**src/rtl/multicycle_ctrl_pkg.sv**
```systemverilog
// Shared state codes, opcodes, select encodings and control-word layout for multicycle_ctrl.
// Optional memory wait-state handling in the top is enabled by defining MC_MEM_WAIT_EN.
package multicycle_ctrl_pkg;

    typedef enum logic [3:0] {
        S_FETCH   = 4'd0,
        S_DECODE  = 4'd1,
        S_MEMADR  = 4'd2,
        S_MEMRD   = 4'd3,
        S_MEMWB   = 4'd4,
        S_MEMWR   = 4'd5,
        S_EXEC    = 4'd6,
        S_ALUWB   = 4'd7,
        S_BRANCH  = 4'd8,
        S_JUMP    = 4'd9,
        S_ADDIEX  = 4'd10,
        S_ADDIWB  = 4'd11,
        S_ILLEGAL = 4'd12
    } state_t;

    localparam logic [5:0] OP_RTYPE = 6'b000000;
    localparam logic [5:0] OP_LW    = 6'b100011;
    localparam logic [5:0] OP_SW    = 6'b101011;
    localparam logic [5:0] OP_BEQ   = 6'b000100;
    localparam logic [5:0] OP_J     = 6'b000010;
    localparam logic [5:0] OP_ADDI  = 6'b001000;

    localparam logic [1:0] ALUOP_ADD   = 2'b00;
    localparam logic [1:0] ALUOP_SUB   = 2'b01;
    localparam logic [1:0] ALUOP_FUNCT = 2'b10;

    localparam logic [1:0] SRCB_RT    = 2'b00;
    localparam logic [1:0] SRCB_FOUR  = 2'b01;
    localparam logic [1:0] SRCB_IMM   = 2'b10;
    localparam logic [1:0] SRCB_IMMSH = 2'b11;

    localparam logic [1:0] PCSRC_ALU    = 2'b00;
    localparam logic [1:0] PCSRC_ALUOUT = 2'b01;
    localparam logic [1:0] PCSRC_JUMP   = 2'b10;

    typedef struct packed {
        logic       pcWrite;
        logic       pcWriteCond;
        logic       iorD;
        logic       memRd;
        logic       memWr;
        logic       irWrite;
        logic       regDst;
        logic       memtoReg;
        logic       regWr;
        logic       aluSrcA;
        logic [1:0] aluSrcB;
        logic [1:0] aluOp;
        logic [1:0] pcSource;
        logic       illegal;
        logic       instrDone;
    } ctrl_t;

endpackage

```
**src/rtl/multicycle_ctrl_dec.sv**
```systemverilog
// Pure state -> control-word decode for the multicycle controller (Moore outputs).
module multicycle_ctrl_dec
    import multicycle_ctrl_pkg::*;
(
    input  state_t state_i,
    output ctrl_t  ctrl_o
);

    // Every field not named for a state stays at zero.
    always_comb begin
        ctrl_o = '0;
        case (state_i)
            S_FETCH: begin
                ctrl_o.memRd   = 1'b1;
                ctrl_o.irWrite = 1'b1;
                ctrl_o.aluSrcB = SRCB_FOUR;
                ctrl_o.aluOp   = ALUOP_ADD;
                ctrl_o.pcWrite = 1'b1;
            end
            S_DECODE: begin
                ctrl_o.aluSrcB = SRCB_IMMSH;
                ctrl_o.aluOp   = ALUOP_ADD;
            end
            S_MEMADR, S_ADDIEX: begin
                ctrl_o.aluSrcA = 1'b1;
                ctrl_o.aluSrcB = SRCB_IMM;
                ctrl_o.aluOp   = ALUOP_ADD;
            end
            S_MEMRD: begin
                ctrl_o.memRd = 1'b1;
                ctrl_o.iorD  = 1'b1;
            end
            S_MEMWB: begin
                ctrl_o.memtoReg  = 1'b1;
                ctrl_o.regWr     = 1'b1;
                ctrl_o.instrDone = 1'b1;
            end
            S_MEMWR: begin
                ctrl_o.memWr     = 1'b1;
                ctrl_o.iorD      = 1'b1;
                ctrl_o.instrDone = 1'b1;
            end
            S_EXEC: begin
                ctrl_o.aluSrcA = 1'b1;
                ctrl_o.aluSrcB = SRCB_RT;
                ctrl_o.aluOp   = ALUOP_FUNCT;
            end
            S_ALUWB: begin
                ctrl_o.regDst    = 1'b1;
                ctrl_o.regWr     = 1'b1;
                ctrl_o.instrDone = 1'b1;
            end
            S_ADDIWB: begin
                ctrl_o.regWr     = 1'b1;
                ctrl_o.instrDone = 1'b1;
            end
            S_BRANCH: begin
                ctrl_o.aluSrcA     = 1'b1;
                ctrl_o.aluSrcB     = SRCB_RT;
                ctrl_o.aluOp       = ALUOP_SUB;
                ctrl_o.pcWriteCond = 1'b1;
                ctrl_o.pcSource    = PCSRC_ALUOUT;
                ctrl_o.instrDone   = 1'b1;
            end
            S_JUMP: begin
                ctrl_o.pcWrite   = 1'b1;
                ctrl_o.pcSource  = PCSRC_JUMP;
                ctrl_o.instrDone = 1'b1;
            end
            S_ILLEGAL: ctrl_o.illegal = 1'b1;
            default: ctrl_o = '0;
        endcase
    end

endmodule

```
**src/rtl/multicycle_ctrl.sv**
```systemverilog
// Multi-cycle MIPS control FSM: state register, next-state logic and retired-instruction counter.
// Define MC_MEM_WAIT_EN to stall FETCH/MEMRD/MEMWR on mem_rdy; otherwise mem_rdy is ignored.
module multicycle_ctrl
    import multicycle_ctrl_pkg::*;
#(
    parameter int CNT_W = 32
) (
    input  logic             CLK,
    input  logic             rst,
    input  logic [5:0]       op,
    input  logic             zero,
    input  logic             mem_rdy,
    output logic             PCWrite,
    output logic             PCWriteCond,
    output logic             IorD,
    output logic             MemRd,
    output logic             MemWr,
    output logic             IRWrite,
    output logic             RegDst,
    output logic             MemtoReg,
    output logic             RegWr,
    output logic             ALUSrcA,
    output logic [1:0]       ALUSrcB,
    output logic [1:0]       ALUOp,
    output logic [1:0]       PCSource,
    output logic [3:0]       state_o,
    output logic             instr_done,
    output logic             illegal,
    output logic [CNT_W-1:0] instr_cnt
);

    state_t           state_q, state_d, decState;
    ctrl_t            decWord, ctrlWord;
    logic [CNT_W-1:0] cnt_q;
    logic             memReady;

    // The branch decision is taken by the datapath through PCWriteCond, so zero is not consumed here.
`ifdef MC_MEM_WAIT_EN
    logic unusedInputs;
    assign unusedInputs = zero;
    assign memReady     = mem_rdy;
`else
    logic unusedInputs;
    assign unusedInputs = ^{zero, mem_rdy};
    assign memReady     = 1'b1;
`endif

    assign decState = rst ? S_FETCH : state_q;

    multicycle_ctrl_dec uDec (
        .state_i (decState),
        .ctrl_o  (decWord)
    );

    always_comb begin
        state_d = state_q;
        case (state_q)
            S_FETCH:  state_d = memReady ? S_DECODE : S_FETCH;
            S_DECODE: begin
                case (op)
                    OP_RTYPE:     state_d = S_EXEC;
                    OP_LW, OP_SW: state_d = S_MEMADR;
                    OP_BEQ:       state_d = S_BRANCH;
                    OP_J:         state_d = S_JUMP;
                    OP_ADDI:      state_d = S_ADDIEX;
                    default:      state_d = S_ILLEGAL;
                endcase
            end
            S_MEMADR: state_d = (op == OP_SW) ? S_MEMWR : S_MEMRD;
            S_MEMRD:  state_d = memReady ? S_MEMWB : S_MEMRD;
            S_MEMWR:  state_d = memReady ? S_FETCH : S_MEMWR;
            S_EXEC:   state_d = S_ALUWB;
            S_ADDIEX: state_d = S_ADDIWB;
            default:  state_d = S_FETCH;
        endcase
    end

    // Wait gating keeps one-shot effects (IR/PC load, retirement) for the cycle memory completes.
    always_comb begin
        ctrlWord = decWord;
        if (state_q == S_FETCH && !memReady) begin
            ctrlWord.irWrite = 1'b0;
            ctrlWord.pcWrite = 1'b0;
        end
        if (state_q == S_MEMWR && !memReady) begin
            ctrlWord.instrDone = 1'b0;
        end
        if (rst) begin
            ctrlWord.pcWrite     = 1'b0;
            ctrlWord.pcWriteCond = 1'b0;
            ctrlWord.irWrite     = 1'b0;
            ctrlWord.regWr       = 1'b0;
            ctrlWord.memRd       = 1'b0;
            ctrlWord.memWr       = 1'b0;
            ctrlWord.instrDone   = 1'b0;
            ctrlWord.illegal     = 1'b0;
        end
    end

    always_ff @(posedge CLK) begin
        if (rst) begin
            state_q <= S_FETCH;
            cnt_q   <= '0;
        end else begin
            state_q <= state_d;
            if (ctrlWord.instrDone) begin
                cnt_q <= cnt_q + 1'b1;
            end
        end
    end

    assign PCWrite     = ctrlWord.pcWrite;
    assign PCWriteCond = ctrlWord.pcWriteCond;
    assign IorD        = ctrlWord.iorD;
    assign MemRd       = ctrlWord.memRd;
    assign MemWr       = ctrlWord.memWr;
    assign IRWrite     = ctrlWord.irWrite;
    assign RegDst      = ctrlWord.regDst;
    assign MemtoReg    = ctrlWord.memtoReg;
    assign RegWr       = ctrlWord.regWr;
    assign ALUSrcA     = ctrlWord.aluSrcA;
    assign ALUSrcB     = ctrlWord.aluSrcB;
    assign ALUOp       = ctrlWord.aluOp;
    assign PCSource    = ctrlWord.pcSource;
    assign instr_done  = ctrlWord.instrDone;
    assign illegal     = ctrlWord.illegal;
    assign state_o     = state_q;
    assign instr_cnt   = cnt_q;

endmodule

```
**config.mk**
```make
export PLATFORM = asap7
export DESIGN_NAME = multicycle_ctrl
export DESIGN_NICKNAME = d
export VERILOG_FILES = /design/src/rtl/multicycle_ctrl_pkg.sv /design/src/rtl/multicycle_ctrl_dec.sv /design/src/rtl/multicycle_ctrl.sv
export SDC_FILE = /design/constraint.sdc
export NUM_CORES = 1
export LEC_CHECK = 0
export BUFFER_PORTS_ARGS = -buffer_cell BUFx2_ASAP7_75t_R
export CORE_MARGIN = 2
export CORE_UTILIZATION = 55
export CORNER = TC
export CTS_CLUSTER_SIZE = 12
export DETAILED_ROUTE_END_ITERATION = 7
export GPL_TIMING_DRIVEN = 0
export PLACE_DENSITY = 0.82
export SLEW_MARGIN = 20
export SYNTH_ARGS = -nofsm -noshare
export SYNTH_HDL_FRONTEND = slang
export SYNTH_HIERARCHICAL = 1
export SYNTH_MINIMUM_KEEP_SIZE = 0
export SYNTH_SLANG_ARGS = --single-unit
```
**constraint.sdc**
```tcl
# times in ps, capacitances in fF
create_clock -name CLK -period 445 [get_ports CLK]
set_input_delay 44.5 -clock CLK [delete_from_list [all_inputs] [get_ports CLK]]
set_output_delay 44.5 -clock CLK [all_outputs]
set_load 5 [all_outputs]
```
**asap7_excerpts/config.mk**
```make
# Some lines of asap7/config.mk
# A value set with ?= is a default, which the design's own settings replace.
export DONT_USE_CELLS          = *x1p*_ASAP7* *xp*_ASAP7*
export DONT_USE_CELLS          += SDF* ICG*
export MIN_ROUTING_LAYER       ?= M2
export MIN_CLK_ROUTING_LAYER   ?= M4
export MAX_ROUTING_LAYER       ?= M7
```
**asap7_excerpts/tech.lef**
```lef
# Some lines of asap7/lef/asap7_tech_1x_201209.lef
LAYER M1
  TYPE ROUTING ;
  DIRECTION VERTICAL ;
  PITCH 0.036 ;
  WIDTH 0.018 ;
END M1
LAYER M2
  TYPE ROUTING ;
  DIRECTION HORIZONTAL ;
  WIDTH 0.018 ;
  PITCH 0.045 0.036 ;
END M2
LAYER M3
  TYPE ROUTING ;
  DIRECTION VERTICAL ;
  PITCH 0.036 ;
  WIDTH 0.018 ;
END M3
LAYER M4
  TYPE ROUTING ;
  DIRECTION HORIZONTAL ;
  PITCH 0.048 ;
  WIDTH 0.024 ;
END M4
LAYER M5
  TYPE ROUTING ;
  DIRECTION VERTICAL ;
  PITCH 0.048 ;
  WIDTH 0.024 ;
END M5
LAYER M6
  TYPE ROUTING ;
  DIRECTION HORIZONTAL ;
  PITCH 0.064 ;
  WIDTH 0.032 ;
END M6
LAYER M7
  TYPE ROUTING ;
  DIRECTION VERTICAL ;
  PITCH 0.064 ;
  WIDTH 0.032 ;
  TYPE ROUTING ;
  DIRECTION VERTICAL ;
END M7
# Some lines of asap7/lef/asap7sc7p5t_28_R_1x_220121a.lef
SITE asap7sc7p5t
  CLASS CORE ;
  SIZE 0.054 BY 0.270 ;
END asap7sc7p5t
```
**asap7_excerpts/setRC.tcl**
```tcl
# Some lines of asap7/setRC.tcl
# kohm/um and fF/um, for estimates until the routed wires are extracted.
set_layer_rc -layer M2 -resistance 4.62311E-02 -capacitance 1.84542E-01
set_layer_rc -layer M3 -resistance 3.63251E-02 -capacitance 1.53955E-01
set_layer_rc -layer M4 -resistance 2.03083E-02 -capacitance 1.89434E-01
set_layer_rc -layer M5 -resistance 1.93005E-02 -capacitance 1.71593E-01
set_layer_rc -layer M6 -resistance 1.18619E-02 -capacitance 1.76146E-01
set_layer_rc -layer M7 -resistance 1.25311E-02 -capacitance 1.47030E-01
set_wire_rc -signal -resistance 3.23151E-02 -capacitance 1.73323E-01
set_wire_rc -clock -resistance 5.13971E-02 -capacitance 1.44549E-01
```
**asap7_excerpts/cells.lib**
```liberty
/* An excerpt, not the whole library; the values are those that the flow read. Cells: for some kinds
   of gate, the type with the most instances after synthesis of the first run. It also covers part
   of the worst setup path after layout of the first run. Some of that path's arcs have their delay
   table, with only the index points near the path's slews and loads. Units and nominal conditions,
   the same in each file, are given once. Everything else is left out. */
/* asap7/lib/NLDM/asap7sc7p5t_AO_RVT_TT_nldm_211120.lib.gz */
library (asap7sc7p5t_AO_RVT_TT_nldm_211120) {
  delay_model : table_lookup;
  capacitive_load_unit (1,ff);
  leakage_power_unit : "1pW";
  time_unit : "1ps";
  voltage_unit : "1V";
  input_threshold_pct_fall : 50;
  input_threshold_pct_rise : 50;
  nom_temperature : 25;
  nom_voltage : 0.7;
  output_threshold_pct_fall : 50;
  output_threshold_pct_rise : 50;
  slew_lower_threshold_pct_fall : 10;
  slew_lower_threshold_pct_rise : 10;
  slew_upper_threshold_pct_fall : 90;
  slew_upper_threshold_pct_rise : 90;
  operating_conditions (PVT_0P7V_25C) {
    process : 1;
    temperature : 25;
    voltage : 0.7;
  }
  lu_table_template (delay_template_7x7_x1) {
    variable_1 : input_net_transition;
    variable_2 : total_output_net_capacitance;
  }
  cell (AOI21x1_ASAP7_75t_R) {
    area : 0.11664;
    pin (Y) {
      direction : output;
      function : "(!A1 * !B) + (!A2 * !B)";
      timing () {
        related_pin : "A2";
        timing_sense : negative_unate;
        timing_type : combinational;
        cell_rise (delay_template_7x7_x1) {
          index_1 ("5, 10, 20");
          index_2 ("0.36, 0.72");
          values ( \
            "8.81627, 10.2534", \
            "10.205, 11.6247", \
            "12.4691, 14.1163" \
          );
        }
      }
    }
    pin (A1) {
      direction : input;
      capacitance : 1.11252;
    }
    pin (A2) {
      direction : input;
      capacitance : 0.963289;
    }
    pin (B) {
      direction : input;
      capacitance : 1.13437;
    }
  }
}
/* asap7/lib/NLDM/asap7sc7p5t_INVBUF_RVT_TT_nldm_220122.lib.gz */
library (asap7sc7p5t_INVBUF_RVT_TT_nldm_211120) {
  lu_table_template (delay_template_7x7_x1) {
    variable_1 : input_net_transition;
    variable_2 : total_output_net_capacitance;
  }
  cell (BUFx6f_ASAP7_75t_R) {
    area : 0.1458;
    pin (Y) {
      direction : output;
      function : "A";
      timing () {
        related_pin : "A";
        timing_sense : positive_unate;
        timing_type : combinational;
        cell_fall (delay_template_7x7_x1) {
          index_1 ("10, 20");
          index_2 ("5.76, 11.52");
          values ( \
            "19.9362, 23.7036", \
            "23.4789, 27.2467" \
          );
        }
      }
    }
    pin (A) {
      direction : input;
      capacitance : 1.20287;
    }
  }
  cell (INVx1_ASAP7_75t_R) {
    area : 0.04374;
    leakage_power () {
      value : 51.1588;
    }
    pin (Y) {
      direction : output;
      function : "!A";
    }
    pin (A) {
      direction : input;
      capacitance : 0.619928;
    }
  }
  cell (INVx2_ASAP7_75t_R) {
    area : 0.05832;
    pin (Y) {
      direction : output;
      function : "!A";
      timing () {
        related_pin : "A";
        timing_sense : negative_unate;
        timing_type : combinational;
        cell_fall (delay_template_7x7_x1) {
          index_1 ("10, 20");
          index_2 ("1.44, 2.88, 5.76");
          values ( \
            "7.30973, 9.83937, 14.5092", \
            "9.59509, 12.9774, 18.1067" \
          );
        }
      }
    }
    pin (A) {
      direction : input;
      capacitance : 1.19281;
    }
  }
}
/* asap7/lib/NLDM/asap7sc7p5t_SEQ_RVT_TT_nldm_220123.lib */
library (asap7sc7p5t_SEQ_RVT_TT_nldm_220123) {
  lu_table_template (delay_template_7x7) {
    variable_1 : input_net_transition;
    variable_2 : total_output_net_capacitance;
  }
  cell (DFFHQNx1_ASAP7_75t_R) {
    area : 0.2916;
    leakage_power () {
      value : 229.737;
    }
    pin (QN) {
      direction : output;
      function : "IQN";
      timing () {
        related_pin : "CLK";
        timing_sense : non_unate;
        timing_type : rising_edge;
        cell_fall (delay_template_7x7) {
          index_1 ("20, 40");
          index_2 ("2.88, 5.76");
          values ( \
            "63.9543, 76.3841", \
            "69.5821, 82.014" \
          );
        }
      }
    }
    pin (CLK) {
      direction : input;
      capacitance : 0.474736;
    }
    pin (D) {
      direction : input;
      capacitance : 0.558822;
    }
    ff (IQN,IQNN) {
      clocked_on : "CLK";
      next_state : "!D";
    }
  }
}
/* asap7/lib/NLDM/asap7sc7p5t_SIMPLE_RVT_TT_nldm_211120.lib.gz */
library (asap7sc7p5t_SIMPLE_RVT_TT_nldm_211120) {
  lu_table_template (delay_template_7x7_x1) {
    variable_1 : input_net_transition;
    variable_2 : total_output_net_capacitance;
  }
  cell (AND2x2_ASAP7_75t_R) {
    area : 0.08748;
    leakage_power () {
      value : 149.786;
    }
    pin (Y) {
      direction : output;
      function : "(A * B)";
      timing () {
        related_pin : "B";
        timing_sense : positive_unate;
        timing_type : combinational;
        cell_fall (delay_template_7x7_x1) {
          index_1 ("10, 20");
          index_2 ("1.44, 2.88");
          values ( \
            "20.6979, 23.8095", \
            "24.3725, 27.4639" \
          );
        }
      }
    }
    pin (A) {
      direction : input;
      capacitance : 0.483326;
    }
    pin (B) {
      direction : input;
      capacitance : 0.526322;
    }
  }
  cell (NOR2x1_ASAP7_75t_R) {
    area : 0.08748;
    pin (Y) {
      direction : output;
      function : "(!A * !B)";
      timing () {
        related_pin : "A";
        timing_sense : negative_unate;
        timing_type : combinational;
        cell_rise (delay_template_7x7_x1) {
          index_1 ("10, 20, 40, 80, 160");
          index_2 ("2.88, 5.76, 11.52");
          values ( \
            "19.6124, 30.8605, 53.2708", \
            "22.4117, 33.688, 56.1423", \
            "27.3509, 39.1046, 61.6119", \
            "34.468, 48.3573, 72.3288", \
            "43.7216, 61.7229, 90.5384" \
          );
        }
      }
    }
    pin (A) {
      direction : input;
      capacitance : 1.00136;
    }
    pin (B) {
      direction : input;
      capacitance : 1.01718;
    }
  }
  cell (OR3x1_ASAP7_75t_R) {
    area : 0.08748;
    leakage_power () {
      value : 98.7865;
    }
    pin (Y) {
      direction : output;
      function : "(A) + (B) + (C)";
    }
    pin (A) {
      direction : input;
      capacitance : 0.591509;
    }
    pin (B) {
      direction : input;
      capacitance : 0.553062;
    }
    pin (C) {
      direction : input;
      capacitance : 0.553348;
    }
  }
  cell (OR4x1_ASAP7_75t_R) {
    area : 0.10206;
    pin (Y) {
      direction : output;
      function : "(A) + (B) + (C) + (D)";
      timing () {
        related_pin : "B";
        timing_sense : positive_unate;
        timing_type : combinational;
        cell_fall (delay_template_7x7_x1) {
          index_1 ("20, 40, 80");
          index_2 ("0.72, 1.44");
          values ( \
            "37.5363, 41.6042", \
            "42.1769, 46.2311", \
            "49.3899, 53.6617" \
          );
        }
      }
    }
    pin (A) {
      direction : input;
      capacitance : 0.596175;
    }
    pin (B) {
      direction : input;
      capacitance : 0.551855;
    }
    pin (C) {
      direction : input;
      capacitance : 0.547777;
    }
    pin (D) {
      direction : input;
      capacitance : 0.567232;
    }
  }
}
```
# ---- Cells and area after synthesis of the first run, for the excerpt's cell types
# cell_type count total_area_um2
set synth_cell_usage {}
lappend synth_cell_usage {INVx1 43 1.881}
lappend synth_cell_usage {DFFHQNx1 36 10.498}
lappend synth_cell_usage {AND2x2 32 2.799}
lappend synth_cell_usage {OR3x1 28 2.449}
lappend synth_cell_usage {OR4x1 19 1.939}
lappend synth_cell_usage {NOR2x1 9 0.787}
lappend synth_cell_usage {INVx2 6 0.350}
lappend synth_cell_usage {BUFx6f 5 0.729}
lappend synth_cell_usage {AOI21x1 2 0.233}
lappend synth_cell_usage {{other types (19)} 109 12.291}
lappend synth_cell_usage {{all cells} 289 33.957}

# ---- Cell delays on the worst setup path of the routed design of the first run
# Extracted parasitics: loads include the wires, and delays are computed at the effective capacitance, not at the whole load.
dict set report layout_launch {
  path_type {flip-flop to flip-flop}
  launch_clk_at_ps 51.3
}
# cell_type pins edge_in_out input_wire_delay_ps input_transition_ps load_cap_fF cell_delay_ps
set layout_path_arcs {}
lappend layout_path_arcs {DFFHQNx1 {CLK to QN} {rise to fall} 0.0 31.4 4.30 73.0}
lappend layout_path_arcs {NOR2x1 {A to Y} {fall to rise} 0.6 46.2 3.86 32.4}
lappend layout_path_arcs {BUFx6f {A to Y} {rise to rise} 0.3 42.6 7.77 28.9}
lappend layout_path_arcs {INVx2 {A to Y} {rise to fall} 0.4 17.0 2.70 11.6}
lappend layout_path_arcs {AND2x2 {B to Y} {fall to fall} 0.1 13.1 1.64 22.3}
lappend layout_path_arcs {NOR2x1 {A to Y} {fall to rise} 0.1 10.8 3.04 20.4}
lappend layout_path_arcs {INVx1 {A to Y} {rise to fall} 0.2 31.4 2.42 19.9}
lappend layout_path_arcs {OR4x1 {B to Y} {fall to fall} 0.2 23.7 1.33 41.8}
lappend layout_path_arcs {BUFx6f {A to Y} {fall to fall} 0.1 18.6 7.59 23.8}
lappend layout_path_arcs {OR4x1 {A to Y} {fall to fall} 1.0 14.5 1.30 36.8}
lappend layout_path_arcs {BUFx6f {A to Y} {fall to fall} 0.1 18.2 7.30 23.0}
lappend layout_path_arcs {OR3x1 {C to Y} {fall to fall} 2.0 15.4 1.09 32.0}
lappend layout_path_arcs {AOI21x1 {A2 to Y} {fall to rise} 0.1 14.5 0.65 12.4}
dict set report layout_capture {
  t_arrival_ps 434.8
  required_ps 484.3
  slack_ps 49.6
}

==> flow_summary.ini, run 1 <==
[critical_path]
cp_top_family = simple AND/OR/NAND/NOR gates
critPathSlowestCell = DFFHQNx1
worst-endpoint-arrival_ps = 435
worst_ep_required_time_ps = 484
crit_path_max_incr_delay_ps = 73
crit_path_cell_trace = NOR2x1, BUFx6f, INVx2, AND2x2, NOR2x1, INVx1, OR4x1, BUFx6f, OR4x1, BUFx6f, OR3x1, AOI21x1
category_of_the_worst_setup_path_launch_point = flip-flop
worst-path-buf-inv = 5
worst_setup_path_type = reg -> reg
end_kind = flip-flop
worstPathMaxFanout = 10
critical_path.most_common_cell = BUFx6f

[run_status]
outcome = finished, final reports clean

[finish]
most-common-layout-cells = BUFx2, INVx1, DFFHQNx1
antenna_cells = 0
area_delta_synth_final_pct = 19.75
fin_nets = 367
layout_commonest_cell = BUFx2
final_layout_size_suffix_gt1_share_pct = 45.25

[die]
floorplan.rows = 28
initial_core_util_pct = 57.76
dieArea_sq_um = 140.6
die_extent_in_x_um = 11.86
core_area_sq_um = 58.79
io_pins = 64
die_h_um = 11.86

[sta]
max-slew-margin-rel_pct = 80.90
period_minus_slack_ps = 395.4
layout_worst_path_cycle_share_pct = 88.86
timing.final.hold_violations = 0
totalNegativeSetupSlack_ps = 0
grt_setup_unrepaired = no
finalClockSkew_ps = 5.254
setup_violations = 0
fin_hold_ws_ps = 16.33
slew_violations = 0
tightestPinTransition_ps = 61.13
timing.fmax_mhz = 2529

[logic_synthesis]
yosysSeqAreaShare_pct = 30.91
synth_top_cell_by_area = DFFHQNx1
synth_warnings = 33
syn_inst = 289
synthDistinctLibCells = 28
synth_fp_nets = 299
mappedNetlistArea_sq_um = 33.96
syn_area_per_cell_sq_um = 0.1175
ys_seq_elements = 36
netlist_top_cells_area = DFFHQNx1, AND2x2, XNOR2x2
post-synth-top-area-fraction_pct = 30.91

[routing]
dr.first_iter.drc_count = 52
drcViolationCount = 0
ant_nets = 0
route.vias.total = 2613
finalWirelength_um = 711
routed_wire_length_per_instance_um = 1.717
viasPerCell = 6.312
pre_antenna_drt_iters = 2

[placement]
numPortBuffers = 60
gp_routability_congestion = 0.5550
place_hpwl_um = 577.6

[job]
max-cap-violations = 0

[pwr]
power.static_leakage_nw = 42.87
p_per_area_nw_per_um2 = 4837
design_power_total_uw = 196.7
vdd_ir_drop_max_mv = 1.675

[global_route]
grt_overflow = 0
first_pass_grt_wire_length_um = 1156
grt_use_total_pct = 6.240
grt_max_degree = 11
first_global_vias = 2479

[clock_network]
tritoncts.num_buffers = 5
htree_levels = 2
cts-root-buf = BUFx2
ctsHoldBuffers = 0
insertion_delay_ps = 53
tritoncts = built
numClockSinks = 36
clock_tree.buffer_depth = 2
post_cts.resized_instances = 0
clock_input_transition_at_the_sequential_cells_of_the_worst_setup_and_hold_paths_ps = 32
postCtsSetupRepairBufs = 0

[min_path]
hold_path.class = in -> reg
==> cell usage after synthesis, drive strengths merged <==
master	instances
INV	49
DFFHQN	36
AND2	32
OR3	28
XNOR2	22
OR4	19
AND3	18
BUF	18
OR5	11
OR2	10
NOR2	9
OAI21	8
AND4	7
NAND2	5
OA211	4
OA21	4
AO21	2
AOI21	2
XOR2	2
AO32	1
AOI211	1
MAJ	1
==> worst paths after layout <==
kind | start | slack [ps] | cells after the start | endpoint
min | rst | 16 | 3 | instr_cnt[21]
max | state_o[0] | 50 | 12 | instr_cnt[21]
min reg2reg | instr_cnt[21] | 69 | 3 | instr_cnt[21]
max reg2reg | state_o[0] | 50 | 12 | instr_cnt[21]
==> kinds of logic (layout without fill, tap and decap cells) <==
group                    count (synthesis)  after routing  synth area share [%]
buffers and inverters                   67            136                 11.76
adder cells (fa/ha/maj)                  1              1                0.3864
XOR/XNOR                                24             24                 11.64
AO/OA/AOI/OAI                           22             22                 7.385
flip-flops                              36             36                 30.91
AND/OR/NAND/NOR                        139            139                 37.91
==> state kept, by name (all words and copies together), names as in the netlist <==
name       flops
instr_cnt     32
state_o        4
==> area by class of cell <==
cell class / count / area, sq um
Buffer: 18 / 1.764
Clock buffer: 8 / 0.6269
Fill cell: 324 / 18.12
Inverter: 49 / 2.231
Multi-Input combinational cell: 186 / 19.46
Sequential cell: 36 / 10.50
Tap cell: 56 / 1.633
Timing Repair Buffer: 61 / 4.447
==> layer usage <==
| metal | track usage, % | wire length [um] |
|---|---|---|
| M2 | 13.21 | 254 |
| M3 | 12.56 | 344 |
| M4 | 3.553 | 91 |
| M5 | 0.9795 | 20 |
| M6 | 0 | 0 |
| M7 | 0 | 0 |
==> stage by stage <==
stage / area [sq um] / cells / utilization [%] / worst slack (ps)
after floorplan: 33.96 / 289 / - / 77.37
after global placement: 39.96 / 405 / 67.98 / 57.82
after detailed placement: 39.96 / 405 / 67.98 / 54.08
after CTS: 40.59 / 413 / 69.05 / 52.03
after global routing: 40.66 / 414 / 69.17 / 35.91
final: 40.66 / 414 / 69.17 / 49.56
==> tightest hold or removal path, delay by kind of cell <==
kind | cells | cell delay (ps)
AO/OA/AOI/OAI | 1 | 9
buffers and inverters | 2 | 33
==> report_power, final <==
group | total (mW) | internal (mW) | switching, mW
clock | 0.0512 | 0.0199 | 0.0313
sequential | 0.101 | 0.0978 | 0.00267
combinational | 0.0450 | 0.0201 | 0.0249
total | 0.197 | 0.138 | 0.0589
Note: power is estimated with default switching activity, not from simulation.
==> run 2: changes to the inputs <==
Settings changed: CORE_UTILIZATION 55 to 49, PLACE_DENSITY 0.82 to 0.78.
Clock period 445 ps to 350 ps, I/O delays scaled along.
==> run 2 against run 1 <==
Net effect:
- highest routed layer unchanged
- sequential cell count unchanged
- clock skew is 0.11 ps lower
- critical path depth decreased by 1
- sequential power rose by 25%
- critical path type unchanged
- utilization down 5.8 points
==> flow_summary.ini, run 2 (same netlist as run 1, synthesis figures left out) <==
[die]
io_pins = 64
die_h_um = 12.32
initial_core_util_pct = 50.74
core_area_sq_um = 66.92
dieArea_sq_um = 151.9
die_extent_in_x_um = 12.32
floorplan.rows = 30

[placement]
dp.cells = 409
placement.setup.worst_slack_ps = -24.16
place_hpwl_um = 568.6
numPortBuffers = 60
detailed_place.area_sq_um = 40.24
gp_routability_congestion = 0.5542

[pwr]
design_power_total_uw = 263.6
internal_dissipation_uw = 185.2
power.static_leakage_nw = 46.24
power.clock.fraction_pct = 27.3
p_per_area_nw_per_um2 = 6215
fraction_of_power_consumed_by_sequential_logic_pct = 47.9
comb_power_share_pct = 24.7
vdd_ir_drop_max_mv = 1.857
power.net_switching_uw = 78.35
p_sw_share_pct = 29.72

[min_path]
hold_path.class = in -> reg

[sta]
grt_setup_unrepaired = yes
slew_violations = 0
layout_worst_path_cycle_share_pct = 99.08
setup_violations = 0
max-slew-margin-rel_pct = 79.87
finalClockSkew_ps = 5.143
timing.fmax_mhz = 2884
totalNegativeSetupSlack_ps = 0
timing.final.hold_violations = 0
layout_setup_ws_ps = 3.205
tightestPinTransition_ps = 64.42
period_minus_slack_ps = 346.8

[clock_network]
htree_levels = 2
numClockSinks = 36
tritoncts.num_buffers = 5
cts-root-buf = BUFx2
tritoncts = built
clock_tree.buffer_depth = 2
clock_input_transition_at_the_sequential_cells_of_the_worst_setup_and_hold_paths_ps = 35
insertion_delay_ps = 54

[critical_path]
crit_path_max_incr_delay_ps = 62
category_of_the_worst_setup_path_launch_point = flip-flop
crit_path_cell_trace = NOR2x1, BUFx6f, XNOR2x2, NOR2x2, INVx2, OR4x1, BUFx6f, OR4x1, BUFx6f, OR3x1, AOI21x1
critical_path.most_common_cell = BUFx6f
critPathSlowestCell = DFFHQNx1
worst_setup_path_type = reg -> reg
worst_ep_required_time_ps = 391
worstPathMaxFanout = 7
end_kind = flip-flop
worst-endpoint-arrival_ps = 388

[run_status]
outcome = finished, final reports clean

[finish]
layout_commonest_cell = BUFx2
final_cell_area_sq_um = 42.41
fin_nets = 381
area_delta_synth_final_pct = 24.90
antenna_cells = 0
number_of_flip_flops_in_the_largest_register = 32
final_layout_size_suffix_gt1_share_pct = 48.39
most-common-layout-cells = BUFx2, INVx1, DFFHQNx1
finalNonFillerCells = 432

[routing]
drcViolationCount = 0
wl_m4_um = 77
m3RoutedLength_um = 357
routed_wire_length_per_instance_um = 1.678
route.vias.total = 2699
pre_antenna_drt_iters = 3
m2_length_um = 257
ant_nets = 0
viasPerCell = 6.248
dr.first_iter.drc_count = 48
finalWirelength_um = 725

[job]
max-cap-violations = 0

[global_route]
first_global_vias = 2583
grt_overflow = 0
grt_max_degree = 12
first_pass_grt_wire_length_um = 1141
global_route.usage.m3_pct = 12.12
grt_use_total_pct = 5.666
grt.m2_usage_pct = 10.97
globalRoute.busiestLayer = M3
gr-usage-m4_pct = 2.446
## run 2: cell types whose count changed in the layout (fill, tap and decap cells not counted), sizes merged
cell	change
INV	+1
BUF	+13
## run 2: stage by stage
stage	util [%]	hold WS, ps
after floorplan	-	48.37
after global placement	60.13	50.72
after detailed placement	60.13	51.44
after CTS	62.29	4.978
after global routing	63.38	6.783
final	63.38	7.807
## run 2: path summary, 6_finish.rpt
check,startpoint,endpoint,slack (ps),depth (start not counted)
min reg2reg,instr_cnt[21],instr_cnt[21],69,3
max,state_o[3],instr_cnt[23],3,11
max reg2reg,state_o[3],instr_cnt[23],3,11
min,rst,instr_cnt[21],8,3
## run 2: what timing repair did
action,in CTS,in global routing
endpoints found under the hold margin,2,0
pin swaps,1,6
gates cloned,0,1
resized for setup,3,2
setup buffers,6,7
hold buffers,1,0
endpoints found under the setup margin,23,7
## run 2: worst max-delay path: cells and delay by family (launching register included)
family / cells / cell delay, ps
and+or+nand+nor: 5 / 143
buffers and inverters: 4 / 77
DFF: 1 / 62
xor gates and xnor gates: 1 / 36
AOI/OAI and AO/OA: 1 / 13
## run 2: final cells by class
class                      count  area (sq um)
buffer                        18         1.837
clock buffer                   7        0.6415
clock inverter                 1       0.07290
fill                         373         24.51
inverter                      49         2.274
multi-input combinational    186         19.64
sequential                    36         10.51
tap                           60         1.750
timing repair buffer          75         5.686
## run 2: per-layer routing
layer	up-vias	share of wire [%]
M3	151	49
M2	1392	35
M4	42	11
M1	1114	-
M7	-	0
M6	0	0
M5	0	4.3
## run 2: power groups by stage
stage	logic, mW	clock network (mW)	registers (mW)
2_1_floorplan	0.0460	0	0.133
3_3_place_gp	0.0575	0	0.133
3_5_place_dp	0.0578	0	0.133
4_1_cts	0.0632	0.0725	0.126
5_1_grt	0.0684	0.0756	0.126
6_report	0.0652	0.0721	0.126
==> run 3: changes to the inputs <==
Settings changed: ABC_AREA from default to 1, CORE_UTILIZATION 49 to 51.
==> run 3 against run 2 <==
Net effect:
- sequential power about the same
- global-route usage up 0.73 points
- utilization increased by 1.1 points
- worst hold slack gained 14 ps
- clock power fell by 3.1%
- clock-buffer cell count stayed put
- wire length is 22% higher
- first-iteration DRC count up 54%
- non-clock buffer count is 2 lower
- design area is 22% higher
- combinational power grew 9.4%
- final cell count grew 22%
- critical path type unchanged
- critical endpoint unchanged
==> flow_summary.ini, run 3 <==
[min_path]
hold_path.class = in -> reg

[routing]
ant_nets = 0
viasPerCell = 5.994
dr.first_iter.drc_count = 74
pre_antenna_drt_iters = 2
drcViolationCount = 0
top_layer = M5
finalWirelength_um = 887
m3RoutedLength_um = 474
m2_length_um = 323
routed_wire_length_per_instance_um = 1.677
route.vias.total = 3171
wl_m4_um = 63

[logic_synthesis]
yosysSeqAreaShare_pct = 24.80
synth_top_cell_by_area = DFFHQNx1
yosys_most_used_dff = DFFHQNx1
synthDistinctLibCells = 29
syn_inst = 377
post-synth-top-area-fraction_pct = 24.80
ys_top_cells_by_count = NOR2x1, INVx1, NAND2x1
syn_area_per_cell_sq_um = 0.1123
ys_seq_elements = 36
yosysMostFrequentCell = NOR2x1
synth_fp_nets = 387
mappedNetlistArea_sq_um = 42.33
netlist_top_cells_area = DFFHQNx1, NOR2x1, NAND2x1
asyncSetResetFlopFracSynth_pct = 0
synth_warnings = 33

[critical_path]
worst_setup_path_type = reg -> reg
worstPathMaxFanout = 5
critical_path.most_common_cell = NOR2x2
worst_ep_required_time_ps = 393
cp_top_family = simple AND/OR/NAND/NOR gates
crit_path_max_incr_delay_ps = 67
crit_path_cell_trace = NOR2x2, BUFx12f, XNOR2x1, NOR2x2, INVx2, NOR2x2, NAND2x2, NOR3x2, BUFx6f, NAND3x2, NOR3x1, NOR2x1
worst-path-buf-inv = 3
critPathSlowestCell = DFFHQNx1
worst-endpoint-arrival_ps = 378
end_kind = flip-flop
category_of_the_worst_setup_path_launch_point = flip-flop

[clock_network]
clock_input_transition_at_the_sequential_cells_of_the_worst_setup_and_hold_paths_ps = 37
clock_tree.buffer_depth = 2
numClockSinks = 36
insertion_delay_ps = 55
htree_levels = 2
cts-root-buf = BUFx2
tritoncts.num_buffers = 5
tritoncts = built

[die]
core_area_sq_um = 80.35
floorplan.rows = 33
die_h_um = 13.11
io_pins = 64
die_extent_in_x_um = 13.11
dieArea_sq_um = 171.8
initial_core_util_pct = 52.68

[pwr]
design_power_total_uw = 267.1
p_per_area_nw_per_um2 = 5158
power.static_leakage_nw = 47.99
vdd_ir_drop_max_mv = 1.374

[finish]
area_delta_synth_final_pct = 22.36
final_layout_size_suffix_gt1_share_pct = 37.58
fin_nets = 472
layout_commonest_cell = BUFx2
layout.filler_cells = 475
final_cell_area_sq_um = 51.79
antenna_cells = 0
number_of_flip_flops_in_the_largest_register = 32
most-common-layout-cells = BUFx2, NOR2x1, INVx1

[global_route]
first_pass_grt_wire_length_um = 1423
grt_use_total_pct = 6.392
first_global_vias = 3081
grt_max_degree = 12
grt_overflow = 0

[placement]
gp_routability_congestion = 0.5765
place_hpwl_um = 743.3
placement.setup.worst_slack_ps = -38.75
detailed_place.area_sq_um = 49.16
numPortBuffers = 60

[sta]
max-slew-margin-rel_pct = 79.34
finalClockSkew_ps = 5.990
layout_setup_ws_ps = 15.05
slew_violations = 0
period_minus_slack_ps = 334.9
layout_worst_path_cycle_share_pct = 95.70
timing.fmax_mhz = 2986
tightestPinTransition_ps = 66.10
setup_violations = 0
timing.final.hold_violations = 0
grt_setup_unrepaired = no
totalNegativeSetupSlack_ps = 0

[job]
max-cap-violations = 0

[run_status]
outcome = finished, final reports clean
==> run 3: metrics by stage <==
step / hold slack (ps) / util (%) / instances
floorplan: 60.43 / - / 377
global placement: 62.96 / 61.19 / 503
detailed placement: 63.00 / 61.19 / 503
CTS: 0.08608 / 63.00 / 518
global route: 19.13 / 64.45 / 529
finish: 21.78 / 64.45 / 529
==> run 3: worst paths after layout <==
kind	cells past startpoint	slack, ps	to	from
setup reg to reg	12	15	instr_cnt[23]	state_o[2]
hold reg to reg	1	62	instr_cnt[10]	instr_cnt[10]
hold / removal	4	22	instr_cnt[5]	rst
setup / recovery	12	15	instr_cnt[23]	state_o[2]
==> run 3: layout make-up <==
| type | instances | area (sq um) | area share [%] |
|---|---|---|---|
| tap | 66 | 1.925 | 3.716 |
| buffer | 13 | 1.604 | 3.097 |
| multi-input combinational | 265 | 28.17 | 54.39 |
| clock inverter | 1 | 0.07290 | 0.1408 |
| clock buffer | 7 | 0.5978 | 1.154 |
| sequential | 36 | 10.51 | 20.30 |
| timing repair buffer | 78 | 5.992 | 11.57 |
| inverter | 63 | 2.916 | 5.631 |
==> run 3: tightest hold or removal path, cell delays in order <==
cell and delay [ps]:
BUFx2 16, BUFx12f 18, NOR2x1 10, OA21x2 16
==> run 3: timing repair <==
item / in CTS / in global routing
setup buffers: 6 / 10
setup endpoints to repair: 16 / 7
gates resized for setup: 5 / 3
hold buffers: 1 / 1
pin swaps: 1 / 6
endpoints found under the hold margin: 4 / 1
==> run 3: report_power, final <==
part / internal, mW / switching, mW
Sequential: 0.124 / 0.00197
Combinational: 0.0282 / 0.0431
Clock: 0.0261 / 0.0439
==> run 3: logic make-up after synthesis <==
| group | count (synthesis) | synth area share (%) |
|---|---|---|
| XOR/XNOR | 1 | 0.4134 |
| flip-flops | 36 | 24.80 |
| buffers and inverters | 76 | 9.783 |
| AO/OA/AOI/OAI | 65 | 16.64 |
| AND/OR/NAND/NOR | 199 | 48.36 |
==> run 3: metal layers <==
| layer | GRT usage [%] | vias up |
|---|---|---|
| M7 | 0 | - |
| M5 | 1.450 | 0 |
| M3 | 14.18 | 129 |
| M4 | 2.475 | 44 |
| M6 | 0 | 0 |
| M1 | - | 1340 |
| M2 | 12.69 | 1658 |
